File: config.mk
export PLATFORM = ihp-sg13g2
export DESIGN_NAME = uart_cmd_bridge
export DESIGN_NICKNAME = d
export VERILOG_FILES = /design/src/rtl/uart_pkg.sv /design/src/rtl/uart_rx_fifo.sv /design/src/rtl/uart_cmd_bridge.sv
export SDC_FILE = /design/constraint.sdc
export NUM_CORES = 1
export LEC_CHECK = 0
export BUFFER_PORTS_ARGS = -buffer_cell sg13g2_buf_2
export CAP_MARGIN = 10
export CELL_PAD_IN_SITES_DETAIL_PLACEMENT = 1
export CELL_PAD_IN_SITES_GLOBAL_PLACEMENT = 1
export CORE_MARGIN = 20
export CORE_UTILIZATION = 30
export CTS_BUF_LIST = sg13g2_buf_4 sg13g2_buf_8 sg13g2_buf_16
export CTS_CLUSTER_DIAMETER = 150
export CTS_CLUSTER_SIZE = 5
export DETAILED_ROUTE_END_ITERATION = 8
export GPL_TIMING_DRIVEN = 0
export PLACE_DENSITY_LB_ADDON = 0.25
export SYNTH_ARGS = -nofsm -noshare
export SYNTH_HDL_FRONTEND = slang
export SYNTH_SLANG_ARGS = --single-unit
File: constraint.sdc
create_clock -name clk -period 1.85 [get_ports clk]
set_input_delay 0.0925 -clock clk [delete_from_list [all_inputs] [get_ports clk]]
set_output_delay 0.0925 -clock clk [all_outputs]
set_load 0.03 [all_outputs]
File: src/rtl/uart_pkg.sv
// Shared types for the UART host bridge: byte type, RX/TX state encodings and
// the break length multiplier (break = BREAK_LEN_MULT bit times of continuous low).
package uart_pkg;

    typedef logic [7:0] byte_t;

    typedef enum logic [2:0] {
        RX_IDLE,
        RX_START,
        RX_DATA,
        RX_STOP,
        RX_WAIT_IDLE
    } uart_rx_state_t;

    typedef enum logic [1:0] {
        TX_IDLE,
        TX_START,
        TX_DATA,
        TX_STOP
    } uart_tx_state_t;

    localparam int BREAK_LEN_MULT = 20;

endpackage

File: src/rtl/uart_rx_fifo.sv
// First-word-fall-through byte FIFO; DEPTH must be a power of two so the
// pointers wrap naturally. A push into a full FIFO is accepted only with a pop.
module uart_rx_fifo
    import uart_pkg::*;
#(
    parameter int DEPTH = 16
) (
    input  logic       clk,
    input  logic       rstn,
    input  logic       push,
    input  logic [7:0] push_data,
    input  logic       pop,
    output logic [7:0] pop_data,
    output logic       full,
    output logic       empty
);

    localparam int AW = $clog2(DEPTH);

    byte_t          mem [DEPTH];
    logic [AW-1:0]  wr_ptr;
    logic [AW-1:0]  rd_ptr;
    logic [AW:0]    count;
    logic           do_push;
    logic           do_pop;

    assign full     = (count == (AW+1)'(DEPTH));
    assign empty    = (count == '0);
    assign do_pop   = pop && !empty;
    assign do_push  = push && (!full || do_pop);
    assign pop_data = empty ? 8'h00 : mem[rd_ptr];

    always_ff @(posedge clk) begin
        if (do_push) begin
            mem[wr_ptr] <= push_data;
        end
    end

    always_ff @(posedge clk or negedge rstn) begin
        if (!rstn) begin
            wr_ptr <= '0;
            rd_ptr <= '0;
            count  <= '0;
        end else begin
            if (do_push) wr_ptr <= wr_ptr + 1'b1;
            if (do_pop)  rd_ptr <= rd_ptr + 1'b1;
            case ({do_push, do_pop})
                2'b10:   count <= count + 1'b1;
                2'b01:   count <= count - 1'b1;
                default: count <= count;
            endcase
        end
    end

endmodule

File: src/rtl/uart_cmd_bridge.sv
// 8N1 UART <-> valid/ready byte bridge for the pipeline command ports.
// Define BREAK_DETECT_EN to add line-break detection on host_break.
module uart_cmd_bridge
    import uart_pkg::*;
#(
    parameter int CLKS_PER_BIT  = 100,
    parameter int RX_FIFO_DEPTH = 16
) (
    input  logic       clk,
    input  logic       rstn,
    input  logic       uart_rx,
    output logic       uart_tx,
    output logic       rx_valid,
    input  logic       rx_ready,
    output logic [7:0] rx_data,
    input  logic       tx_valid,
    output logic       tx_ready,
    input  logic [7:0] tx_data,
    output logic       rx_frame_err,
    output logic       rx_overrun,
    output logic       host_break
);

    localparam int CW = $clog2(CLKS_PER_BIT);
    localparam logic [CW-1:0] CNT_HALF = CW'(CLKS_PER_BIT/2 - 1);
    localparam logic [CW-1:0] CNT_FULL = CW'(CLKS_PER_BIT - 1);

    // ---------------- RX ----------------
    logic           rx_meta, rx_sync;
    uart_rx_state_t rx_state, rx_state_nxt;
    logic [CW-1:0]  rx_cnt;
    logic [2:0]     rx_bit;
    byte_t          rx_shift;
    logic           rx_mid, rx_full;
    logic           rx_push, frame_err_set, overrun_set, brk_hit;
    logic           fifo_full, fifo_empty;

    always_ff @(posedge clk or negedge rstn) begin
        if (!rstn) begin
            rx_meta <= 1'b1;
            rx_sync <= 1'b1;
        end else begin
            rx_meta <= uart_rx;
            rx_sync <= rx_meta;
        end
    end

    assign rx_mid  = (rx_cnt == CNT_HALF);
    assign rx_full = (rx_cnt == CNT_FULL);

    always_ff @(posedge clk or negedge rstn) begin
        if (!rstn) rx_state <= RX_IDLE;
        else       rx_state <= rx_state_nxt;
    end

    always_comb begin
        rx_state_nxt = rx_state;
        case (rx_state)
            RX_IDLE:      if (!rx_sync) rx_state_nxt = RX_START;
            RX_START:     if (rx_mid) rx_state_nxt = rx_sync ? RX_IDLE : RX_DATA;
            RX_DATA:      if (rx_full && rx_bit == 3'd7) rx_state_nxt = RX_STOP;
            RX_STOP:      if (rx_full) rx_state_nxt = rx_sync ? RX_IDLE : RX_WAIT_IDLE;
            RX_WAIT_IDLE: if (rx_sync) rx_state_nxt = RX_IDLE;
            default:      rx_state_nxt = RX_IDLE;
        endcase
        if (brk_hit) rx_state_nxt = RX_WAIT_IDLE;
    end

    // A break needs rx_sync low, so it can never coincide with a good stop bit.
    always_comb begin
        rx_push       = (rx_state == RX_STOP) && rx_full && rx_sync;
        frame_err_set = (rx_state == RX_STOP) && rx_full && !rx_sync;
        overrun_set   = rx_push && fifo_full && !(rx_valid && rx_ready);
    end

    always_ff @(posedge clk or negedge rstn) begin
        if (!rstn) begin
            rx_cnt   <= '0;
            rx_bit   <= '0;
            rx_shift <= '0;
        end else begin
            case (rx_state)
                RX_START: begin
                    if (rx_mid) begin
                        rx_cnt <= '0;
                        rx_bit <= '0;
                    end else begin
                        rx_cnt <= rx_cnt + 1'b1;
                    end
                end
                RX_DATA: begin
                    if (rx_full) begin
                        rx_cnt   <= '0;
                        rx_bit   <= rx_bit + 1'b1;
                        rx_shift <= {rx_sync, rx_shift[7:1]};
                    end else begin
                        rx_cnt <= rx_cnt + 1'b1;
                    end
                end
                RX_STOP: rx_cnt <= rx_full ? '0 : rx_cnt + 1'b1;
                default: rx_cnt <= '0;
            endcase
        end
    end

`ifdef BREAK_DETECT_EN
    localparam int BRK_LEN = BREAK_LEN_MULT * CLKS_PER_BIT;
    localparam int BW      = $clog2(BRK_LEN + 1);
    logic [BW-1:0] brk_cnt;

    // Saturates at BRK_LEN so a long break reports only once.
    always_ff @(posedge clk or negedge rstn) begin
        if (!rstn)                        brk_cnt <= '0;
        else if (rx_sync)                 brk_cnt <= '0;
        else if (brk_cnt != BW'(BRK_LEN)) brk_cnt <= brk_cnt + 1'b1;
    end

    assign brk_hit = !rx_sync && (brk_cnt == BW'(BRK_LEN - 1));
`else
    assign brk_hit = 1'b0;
`endif

    always_ff @(posedge clk or negedge rstn) begin
        if (!rstn) begin
            rx_frame_err <= 1'b0;
            rx_overrun   <= 1'b0;
            host_break   <= 1'b0;
        end else begin
            rx_frame_err <= frame_err_set;
            rx_overrun   <= overrun_set;
            host_break   <= brk_hit;
        end
    end

    uart_rx_fifo #(.DEPTH(RX_FIFO_DEPTH)) u_rx_fifo (
        .clk       (clk),
        .rstn      (rstn),
        .push      (rx_push),
        .push_data (rx_shift),
        .pop       (rx_ready),
        .pop_data  (rx_data),
        .full      (fifo_full),
        .empty     (fifo_empty)
    );

    assign rx_valid = !fifo_empty;

    // ---------------- TX ----------------
    uart_tx_state_t tx_state, tx_state_nxt;
    logic [CW-1:0]  tx_cnt;
    logic [2:0]     tx_bit;
    byte_t          tx_shift;
    logic           tx_full;

    assign tx_full = (tx_cnt == CNT_FULL);

    always_ff @(posedge clk or negedge rstn) begin
        if (!rstn) tx_state <= TX_IDLE;
        else       tx_state <= tx_state_nxt;
    end

    always_comb begin
        tx_state_nxt = tx_state;
        case (tx_state)
            TX_IDLE:  if (tx_valid) tx_state_nxt = TX_START;
            TX_START: if (tx_full) tx_state_nxt = TX_DATA;
            TX_DATA:  if (tx_full && tx_bit == 3'd7) tx_state_nxt = TX_STOP;
            TX_STOP:  if (tx_full) tx_state_nxt = TX_IDLE;
            default:  tx_state_nxt = TX_IDLE;
        endcase
    end

    always_comb begin
        tx_ready = (tx_state == TX_IDLE);
        case (tx_state)
            TX_START: uart_tx = 1'b0;
            TX_DATA:  uart_tx = tx_shift[0];
            default:  uart_tx = 1'b1;
        endcase
    end

    always_ff @(posedge clk or negedge rstn) begin
        if (!rstn) begin
            tx_cnt   <= '0;
            tx_bit   <= '0;
            tx_shift <= '0;
        end else begin
            case (tx_state)
                TX_IDLE: begin
                    tx_cnt <= '0;
                    tx_bit <= '0;
                    if (tx_valid) tx_shift <= tx_data;
                end
                TX_DATA: begin
                    if (tx_full) begin
                        tx_cnt   <= '0;
                        tx_bit   <= tx_bit + 1'b1;
                        tx_shift <= {1'b0, tx_shift[7:1]};
                    end else begin
                        tx_cnt <= tx_cnt + 1'b1;
                    end
                end
                default: tx_cnt <= tx_full ? '0 : tx_cnt + 1'b1;
            endcase
        end
    end

endmodule

# Yosys cells after proc, flatten, opt, wreduce, memory -nomap -nowiden
# Memories as Yosys holds them, arrays and structs flattened.
# Cells that the tools add are included.
# op_classes
n_addsub,8
eq_ne,26
n_mux,31
n_reduce_logical,27
# op_table
operator,count
$mux 7,4
$mux 3,9
$mux 8,3
$ne 2x2->1 const B,11
$pmux 8 s2,1
$pmux 3 s5,1
$add 7x1->7 const B,2
$eq 7x7->1 const B,2
$pmux 7 s2,1
$pmux 3 s2,2
$mux 2,5
$pmux 5 s2,1
$eq 3x3->1 const B,3
$logic_and 1x1->1,9
$add 4x1->4 const B,2
$pmux 2 s4,1
$eq 7x6->1 const B,1
$add 3x1->3 const B,2
$eq 2x2->1 const B,3
$eq 3x2->1 const B,2
$reduce_and 3->1,2
$reduce_bool 2->1,3
$add 5x1->5 const B,1
$eq 5x5->1 const B,1
other kinds (14),20
# word_totals
memories,1
mem_bits_rw,128
elab_cells,108
ff_bits,58
output_inout_bits,14
# mem_list
memory,words,width,read_ports,rd_ports_with_merged_regs,wr,line_no,source
u_rx_fifo.mem,16,8,1,0,1,uart_rx_fifo.sv:20,byte_t mem [DEPTH];

# Logic depth before layout (Yosys ltp)
# Gate-level depths: netlist of run 1.
# logic_depth
ltp_word,7
ltp_mapped,8
depth_no_buf,5

# By module
# From an unflattened synthesis of run 1, not the netlist that was laid out.
# unflattened
hier_cells,701
hier_area_um2,16489.0
# modules_own_cells
mod,area_each_um2,cells_per_inst,seq_area_each_um2,instances
uart_rx_fifo,12531.9,482,6907.4,1
uart_cmd_bridge,3957.1,219,2204.5,1

# Worst setup path after synthesis of run 1
# OpenSTA, ideal clock, no wires.
# synth_path
path_kind,register to output
startpoint,register u_rx_fifo.rd_ptr[0]
endpoint,output port rx_data[2]
stages_incl_launch_ff,6
arrival_ns,1.259
required_ns,1.757
path_slack_ns,0.499
cell_sequence,dfrbpq_1 -> buf_1 -> buf_1 -> mux4_1 -> mux4_1 -> and2_1
# synth_between
elab_chain_len,2
# synth_rtl
item,line_no,source
from (decl),uart_rx_fifo.sv:22,logic [AW-1:0] rd_ptr;
from (signal assigned),uart_rx_fifo.sv:46,if (do_pop) rd_ptr <= rd_ptr + 1'b1;
$mem_v2 16x8,n/a,
$mux 8,uart_rx_fifo.sv:31,assign pop_data = empty ? 8'h00 : mem[rd_ptr];
to (decl),uart_cmd_bridge.sv:15,"output logic [7:0] rx_data,"
# No other way between the ends.

# Worst setup path after layout of run 1
# layout_path
startpoint,register u_rx_fifo.rd_ptr[2]
endpoint,output port rx_data[5]
# The elaborated chain is that of the path after synthesis.

==> results.md, run 1 <==
* Dpl ws at -0.324 ns
* Die ar. at 0.0735 sq mm
* Comb pwr share at 0.038
* Most used flip-flop cell after synthesis: dfrbpq_1
* Cell Pwr Density at 516 mW/mm^2
* Maximum VDD drop at ~0.0045 V
* Num ports at 27
* WS Path Type: flip-flop to output pin
* Synth Register Bits at roughly 190
* Synth cell types at 34
* Leak pwr at 2120 nW
* Final Slew Violations at 0
* Worst Hold Class: input port to flip-flop
* Overall die width at 271 microns
* Crit end category: output pin
* CP required at 1.76 ns
* Failing checks: max-fanout violations
* CTS H-tree lvls at 5
* NetSw at 0.00158 W
* Num CTS Buffers at between 40 and 50
* Mapped Area at 0.0160 sq mm
* Final setup margin at 0.104 ns
* Clk pwr share at 0.391
* Die Ht at between 200 and 300 microns
* CTS tree: done
* Num rows at 60
* Final #Nets at 908
* Max transition margin at 0.833
* FMAX at 573 MHz
* Int Pwr at 0.00838 W
* Yosys warning total at 1
* Post-Syn Instances at 639
* Clk sink count at 186
* Vias in the first global route at ~6100
* GR Util All Layers at 0.0594
* Global-route wire length before repair at 47.8 mm
* Min Tclk post-route at 1.75 ns
* Initial DRC Count at 188
* # diodes at 0
* Tot Pwr at 0.00996 W
* Most frequent cell after synthesis: dfrbpq_1
* Antenna violations before repair at 0
* Initial core utilization at 0.306
* Switching share of power at 0.158
* Top cells by count, synth: dfrbpq_1, mux2_1, buf_1
* RSZ-0062 raised after global routing: false
* GR Overflow Total at 0
* Via density at 5.98
* Seq/Total Area, Yosys at 0.569
* Max-Cap Viols at 0
* Vias at 5380
* WL/cell at 35.7 microns
* Detail Route Antenna Nets at 0
* Clock Latency Late Sink at 0.38 ns
* Final period utilization at 0.944
* Largest net degree at the start of global routing at 17
* Routability cong. at 0.459
* CP max FO at 8
* Final setup vio count at 0
* Share of cells above drive strength 1 at 0.131
* Hold Vio Cnt, Final at 0
* Dominant cell type by area after synthesis: dfrbpq_1
* Status: finished with violations
* Tapcell Cnt at 0
* Total Wirelength at 32.1 mm
* Worst EP arrival at 1.65 ns
* # port buffers at 24
* Worst clock skew at 0.00708 ns
* Startpoint Class: flip-flop
* Synth top area cells: dfrbpq_1, mux2_1, mux4_1
* Synth top area share at 0.569
* Least-Margin Pin Slew at 0.419 ns
* Core ar. at 0.0523 sq mm
* CTS clk-pin slew, worst paths at around 0.03 ns
* Area Overhead vs Synth at 20.6%
* Max-fanout violation count at 1
* Syn Area/Cell at roughly 25 sq um
* Sequential share of power at 0.571
* Clk buf depth at 3
* DRC violation count after routing at 0
* Pre-antenna DRT Iters at 4
* CTS Root Cell: buf_8
* Hpwl dp at around 22 mm
-- final timing paths --
check | startpoint | endpoint | slack (ns) | cells past startpoint
setup / recovery | u_rx_fifo.rd_ptr[2]$_DFFE_PN0P_ | rx_data[5] | 0.10 | 6
hold / removal | tx_valid | tx_state[0]$_DFFE_PN0P_ | 0.04 | 4
setup reg to reg | rx_state[1]$_DFFE_PN0P_ | u_rx_fifo.mem[7][3]$_DFFE_PP_ | 0.29 | 8
hold reg to reg | rx_meta$_DFF_PN1_ | rx_sync$_DFF_PN1_ | 0.19 | 0
max in group asynchronous | rstn | rx_shift[0]$_DFFE_PN0P_ | 1.05 | 4
min in group asynchronous | rstn | u_rx_fifo.rd_ptr[3]$_DFFE_PN0P_ | 0.13 | 2
-- state kept, by name, summed over array words and instances, names as in the netlist, 4 cells and up --
| signal | count |
|---|---|
| rx_shift | 8 |
| tx_shift | 8 |
| rx_cnt | 7 |
| u_rx_fifo.wr_ptr | 4 |
| u_rx_fifo.count | 5 |
| u_rx_fifo.rd_ptr | 4 |
| u_rx_fifo.mem | 128 |
| tx_cnt | 7 |
-- cells in the final DEF (no fill, tap or decap), drive strengths merged, types with 3 or more instances in the layout --
cell / instances
dfrbpq: 186
buf: 184
mux2: 155
tiehi: 128
mux4: 40
nor2: 34
xnor2: 20
nand2: 19
inv: 16
and2: 16
nand4: 10
nand3: 10
dlygate4sd3: 10
nor3: 10
nand2b: 9
nor4: 8
xor2: 7
a21oi: 6
or2: 5
nor2b: 4
a22oi: 4
o21ai: 4
nand3b: 3
a21o: 3
-- layer usage --
metal,up-vias,global-route usage,wire (microns)
Metal1,2851,-,-
Metal2,2506,0.138,16700
Metal3,23,0.103,15300
Metal4,0,0.000413,191
Metal5,-,0,0
-- power groups by stage --
stage	logic, W	clock network (W)	registers [W]
global route	0.000428	0.00412	0.00570
finish	0.000380	0.00389	0.00569
global placement	0.000352	0	0.00574
detailed placement	0.000370	0	0.00574
CTS	0.000382	0.00396	0.00569
floorplan	0.000274	0	0.00572
-- what timing repair did --
item,CTS,global route
pin swaps,0,4
resized for setup,19,7
setup buffers,2,4
endpoints found under the hold margin,10,0
endpoints found under the setup margin,8,75
hold buffers,10,0
-- stage by stage --
stage	TNS (ns)	instances	area, sq um	utilization	hold slack (ns)
floorplan	0	766	16900	-	0.143
global placement	0	790	17200	0.328	0.185
detailed placement	-1.91	830	17400	0.334	0.186
CTS	0	895	19200	0.368	0.0201
global route	0	899	19300	0.369	0.0294
finish	0	899	19300	0.369	0.0406
-- layout make-up --
| cell class | count | area [sq um] |
|---|---|---|
| fillers | 3405 | 33000 |
| flip-flops and latches | 186 | 9120 |
| multi-input cells | 374 | 6170 |
| clock buffers | 49 | 1500 |
| tie cells | 129 | 936 |
| repair buffers | 80 | 815 |
| plain buffers | 65 | 679 |
| inverters | 10 | 54.4 |
| clock inverters | 6 | 32.7 |
-- cell families (layout without fill, tap and decap cells) --
group | count (synthesis) | after routing | share of synthesized area
xor gates and xnor gates | 27 | 27 | 0.0245
other | 2 | 129 | 0.000907
AOI/OAI and AO/OA | 18 | 18 | 0.0117
buffers and inverters | 77 | 210 | 0.0456
and+or+nand+nor | 134 | 134 | 0.0775
muxes | 195 | 195 | 0.271
DFF | 186 | 186 | 0.569
-- worst max-delay path: stages (launching register included) --
cell      delay (ns)
dfrbpq_2        0.29
buf_4           0.17
buf_4           0.17
mux4_1          0.18
mux4_1          0.23
and2_1          0.11
buf_2           0.12
Power figures use the tool's default switching activity.
==> run 2, diff against run 1 <==
==> constraint.sdc (replaced) <==
create_clock -name clk -period 1.85 [get_ports clk]
set_input_delay 0.185 -clock clk [delete_from_list [all_inputs] [get_ports clk]]
set_output_delay 0.185 -clock clk [all_outputs]
set_load 0.03 [all_outputs]
==> run 2 against run 1 <==
The flow still finishes with violations (max-fanout violations). Sequential power about the same. Critical path depth is the same. Via count decreased by 0.56%. Clock skew about the same. First-iteration DRC count down 6.9%. Setup slack worse by 0.026 ns. Critical path type unchanged. Largest power group unchanged.
==> results.md, run 2 (synthesized netlist as in run 1, its figures left out) <==
* Tapcell Cnt at 0
* Layout Cells excl Fill at 892
* Max-Cap Viols at 0
* Worst Hold Class: input port to flip-flop
* Via density at roughly 6
* RSZ-0062 raised after global routing: true
* Placed Area at 0.0174 sq mm
* Dpl ws at -0.416 ns
* Max reg flops at 128
* Delay-heaviest family, CP: multiplexers
* Leak pwr at 2120 nW
* Clk sink count at around 190
* WS Path Type: flip-flop to output pin
* Pre-antenna DRT Iters at 4
* Least-Margin Pin Slew at 0.421 ns
* CP max FO at 8
* Initial core utilization at 0.306
* Final setup vio count at 0
* Core ar. at around 0.052 sq mm
* Cell area after layout at 0.0192 sq mm
* Num ports at 27
* CTS Root Cell: buf_8
* CP required at 1.66 ns
* Vias at between 5000 and 6000
* Placed insts at 830
* Tot Pwr at 0.00995 W
* Num rows at 60
* DRC violation count after routing at 0
* Final #Nets at 901
* Final period utilization at 0.958
* Setup TNS at 0 ns
* Critical path buffers and inverters at 3
* GR Overflow Total at 0
* Cell Pwr Density at 518 mW/mm^2
* WL/cell at 35.8 microns
* Biggest register: u_rx_fifo.mem
* Wl on Metal2 at 16.6 mm
* CTS H-tree lvls at 5
* Regs by FF count: u_rx_fifo.mem: 128 flops, rx_shift: 8 flops, tx_shift: 8 flops
* Commonest non-fill, non-tap cell in the layout: dfrbpq_1
* FMAX at 564 MHz
* Metal3 Routed Length at 15.2 mm
* Max transition margin at 0.832
* Final setup margin at 0.0780 ns
* Hold Vio Cnt, Final at 0
* Largest net degree at the start of global routing at 17
* Vias in the first global route at 6092
* Max-fanout violation count at 1
* Top Layer Used: Metal5
* Most frequent cells in the layout: dfrbpq_1, mux2_1, tiehi
* CTS tree: done
* Crit end category: output pin
* CTS clk-pin slew, worst paths at about 0.030 ns
* CP max stage delay at about 0.27 ns
* Failing checks: max-fanout violations
* Overall die width at approximately 270 microns
* Die ar. at between 0.07 and 0.08 sq mm
* Detail Route Antenna Nets at 0
* Global-route wire length before repair at 47.6 mm
* Metal4 routed wirelength at 172 microns
* Min Tclk post-route at around 1.8 ns
* # diodes at 0
* Final Slew Violations at 0
* Status: finished with violations
* Clock Latency Late Sink at 0.38 ns
* GR Util All Layers at 0.0592
* # port buffers at 24
* Crit-path cells: buf_8 -> buf_8 -> mux4_1 -> mux4_1 -> and2_1 -> buf_2
* Hpwl dp at 22.1 mm
* Initial DRC Count at 175
* Share of cells above drive strength 1 at 0.135
* Startpoint Class: flip-flop
* Routability cong. at between 0.4 and 0.5
* Antenna violations before repair at 0
* Worst clock skew at approximately 0.0075 ns
* CP max-delay cell: mux4_1
* Num CTS Buffers at between 40 and 50
* Maximum VDD drop at between 0.004 and 0.005 V
* Worst EP arrival at ~1.6 ns
* Area Overhead vs Synth at 19.9%
* Clk buf depth at 3
* Total Wirelength at about 32 mm
* Die Ht at 271 microns
-- run 2: cell types whose count changed in the layout (fill, tap and decap cells not counted), sizes merged --
cell,change
dlygate4sd3,-9
buf,+2
-- run 2: routing by layer --
| layer | global-route usage | vias to the layer above |
|---|---|---|
| Metal4 | 0.000413 | 2 |
| Metal3 | 0.103 | 30 |
| Metal5 | 0 | - |
| Metal1 | - | 2842 |
| Metal2 | 0.137 | 2476 |
-- run 2: cell type report --
| type | instances | area [sq um] |
|---|---|---|
| plain buffers | 65 | 695 |
| clock inverters | 6 | 32.7 |
| multi-input cells | 374 | 6170 |
| fillers | 3407 | 33100 |
| flip-flops and latches | 186 | 9120 |
| tie cells | 129 | 936 |
| inverters | 10 | 54.4 |
| repair buffers | 73 | 699 |
| clock buffers | 49 | 1500 |
-- run 2: per-stage QoR --
stage          hold WS [ns]  utilization
2_1_floorplan         0.184            -
3_3_place_gp          0.185        0.328
3_5_place_dp          0.186        0.334
4_1_cts              0.0455        0.366
5_1_grt              0.0443        0.368
6_report             0.0726        0.368
-- run 2: tightest hold or removal path: cells and delay by family --
kind	cells	cell delay (ns)
and+or+nand+nor	1	0.06
muxes	1	0.10
buffers and inverters	1	0.06
-- run 2: path summary, 6_finish.rpt --
| kind | startpoint | end | slack (ns) | cells after the start |
|---|---|---|---|---|
| hold / removal | tx_data[7] | tx_shift[7]$_DFFE_PN0P_ | 0.07 | 3 |
| setup / recovery | u_rx_fifo.rd_ptr[0]$_DFFE_PN0P_ | rx_data[5] | 0.08 | 6 |
| max in group asynchronous | rstn | rx_shift[0]$_DFFE_PN0P_ | 0.98 | 4 |
| setup reg to reg | rx_state[0]$_DFFE_PN0P_ | u_rx_fifo.mem[7][3]$_DFFE_PP_ | 0.29 | 8 |
| hold reg to reg | rx_meta$_DFF_PN1_ | rx_sync$_DFF_PN1_ | 0.19 | 0 |
| min in group asynchronous | rstn | u_rx_fifo.rd_ptr[2]$_DFFE_PN0P_ | 0.21 | 2 |
-- run 2: repair_timing --
action                                 CTS  global route
pin swaps                                0             4
endpoints found under the hold margin    1             0
setup buffers                            4             4
setup endpoints to repair                8            76
hold buffers                             1             0
gates resized for setup                 26             6
-- run 2: report_power, final --
part           internal [W]  switching (W)  total [W]
Combinational      0.000168       0.000201   0.000369
Clock               0.00258        0.00132    0.00390
Sequential          0.00563      0.0000602    0.00569
Total               0.00837        0.00158    0.00995
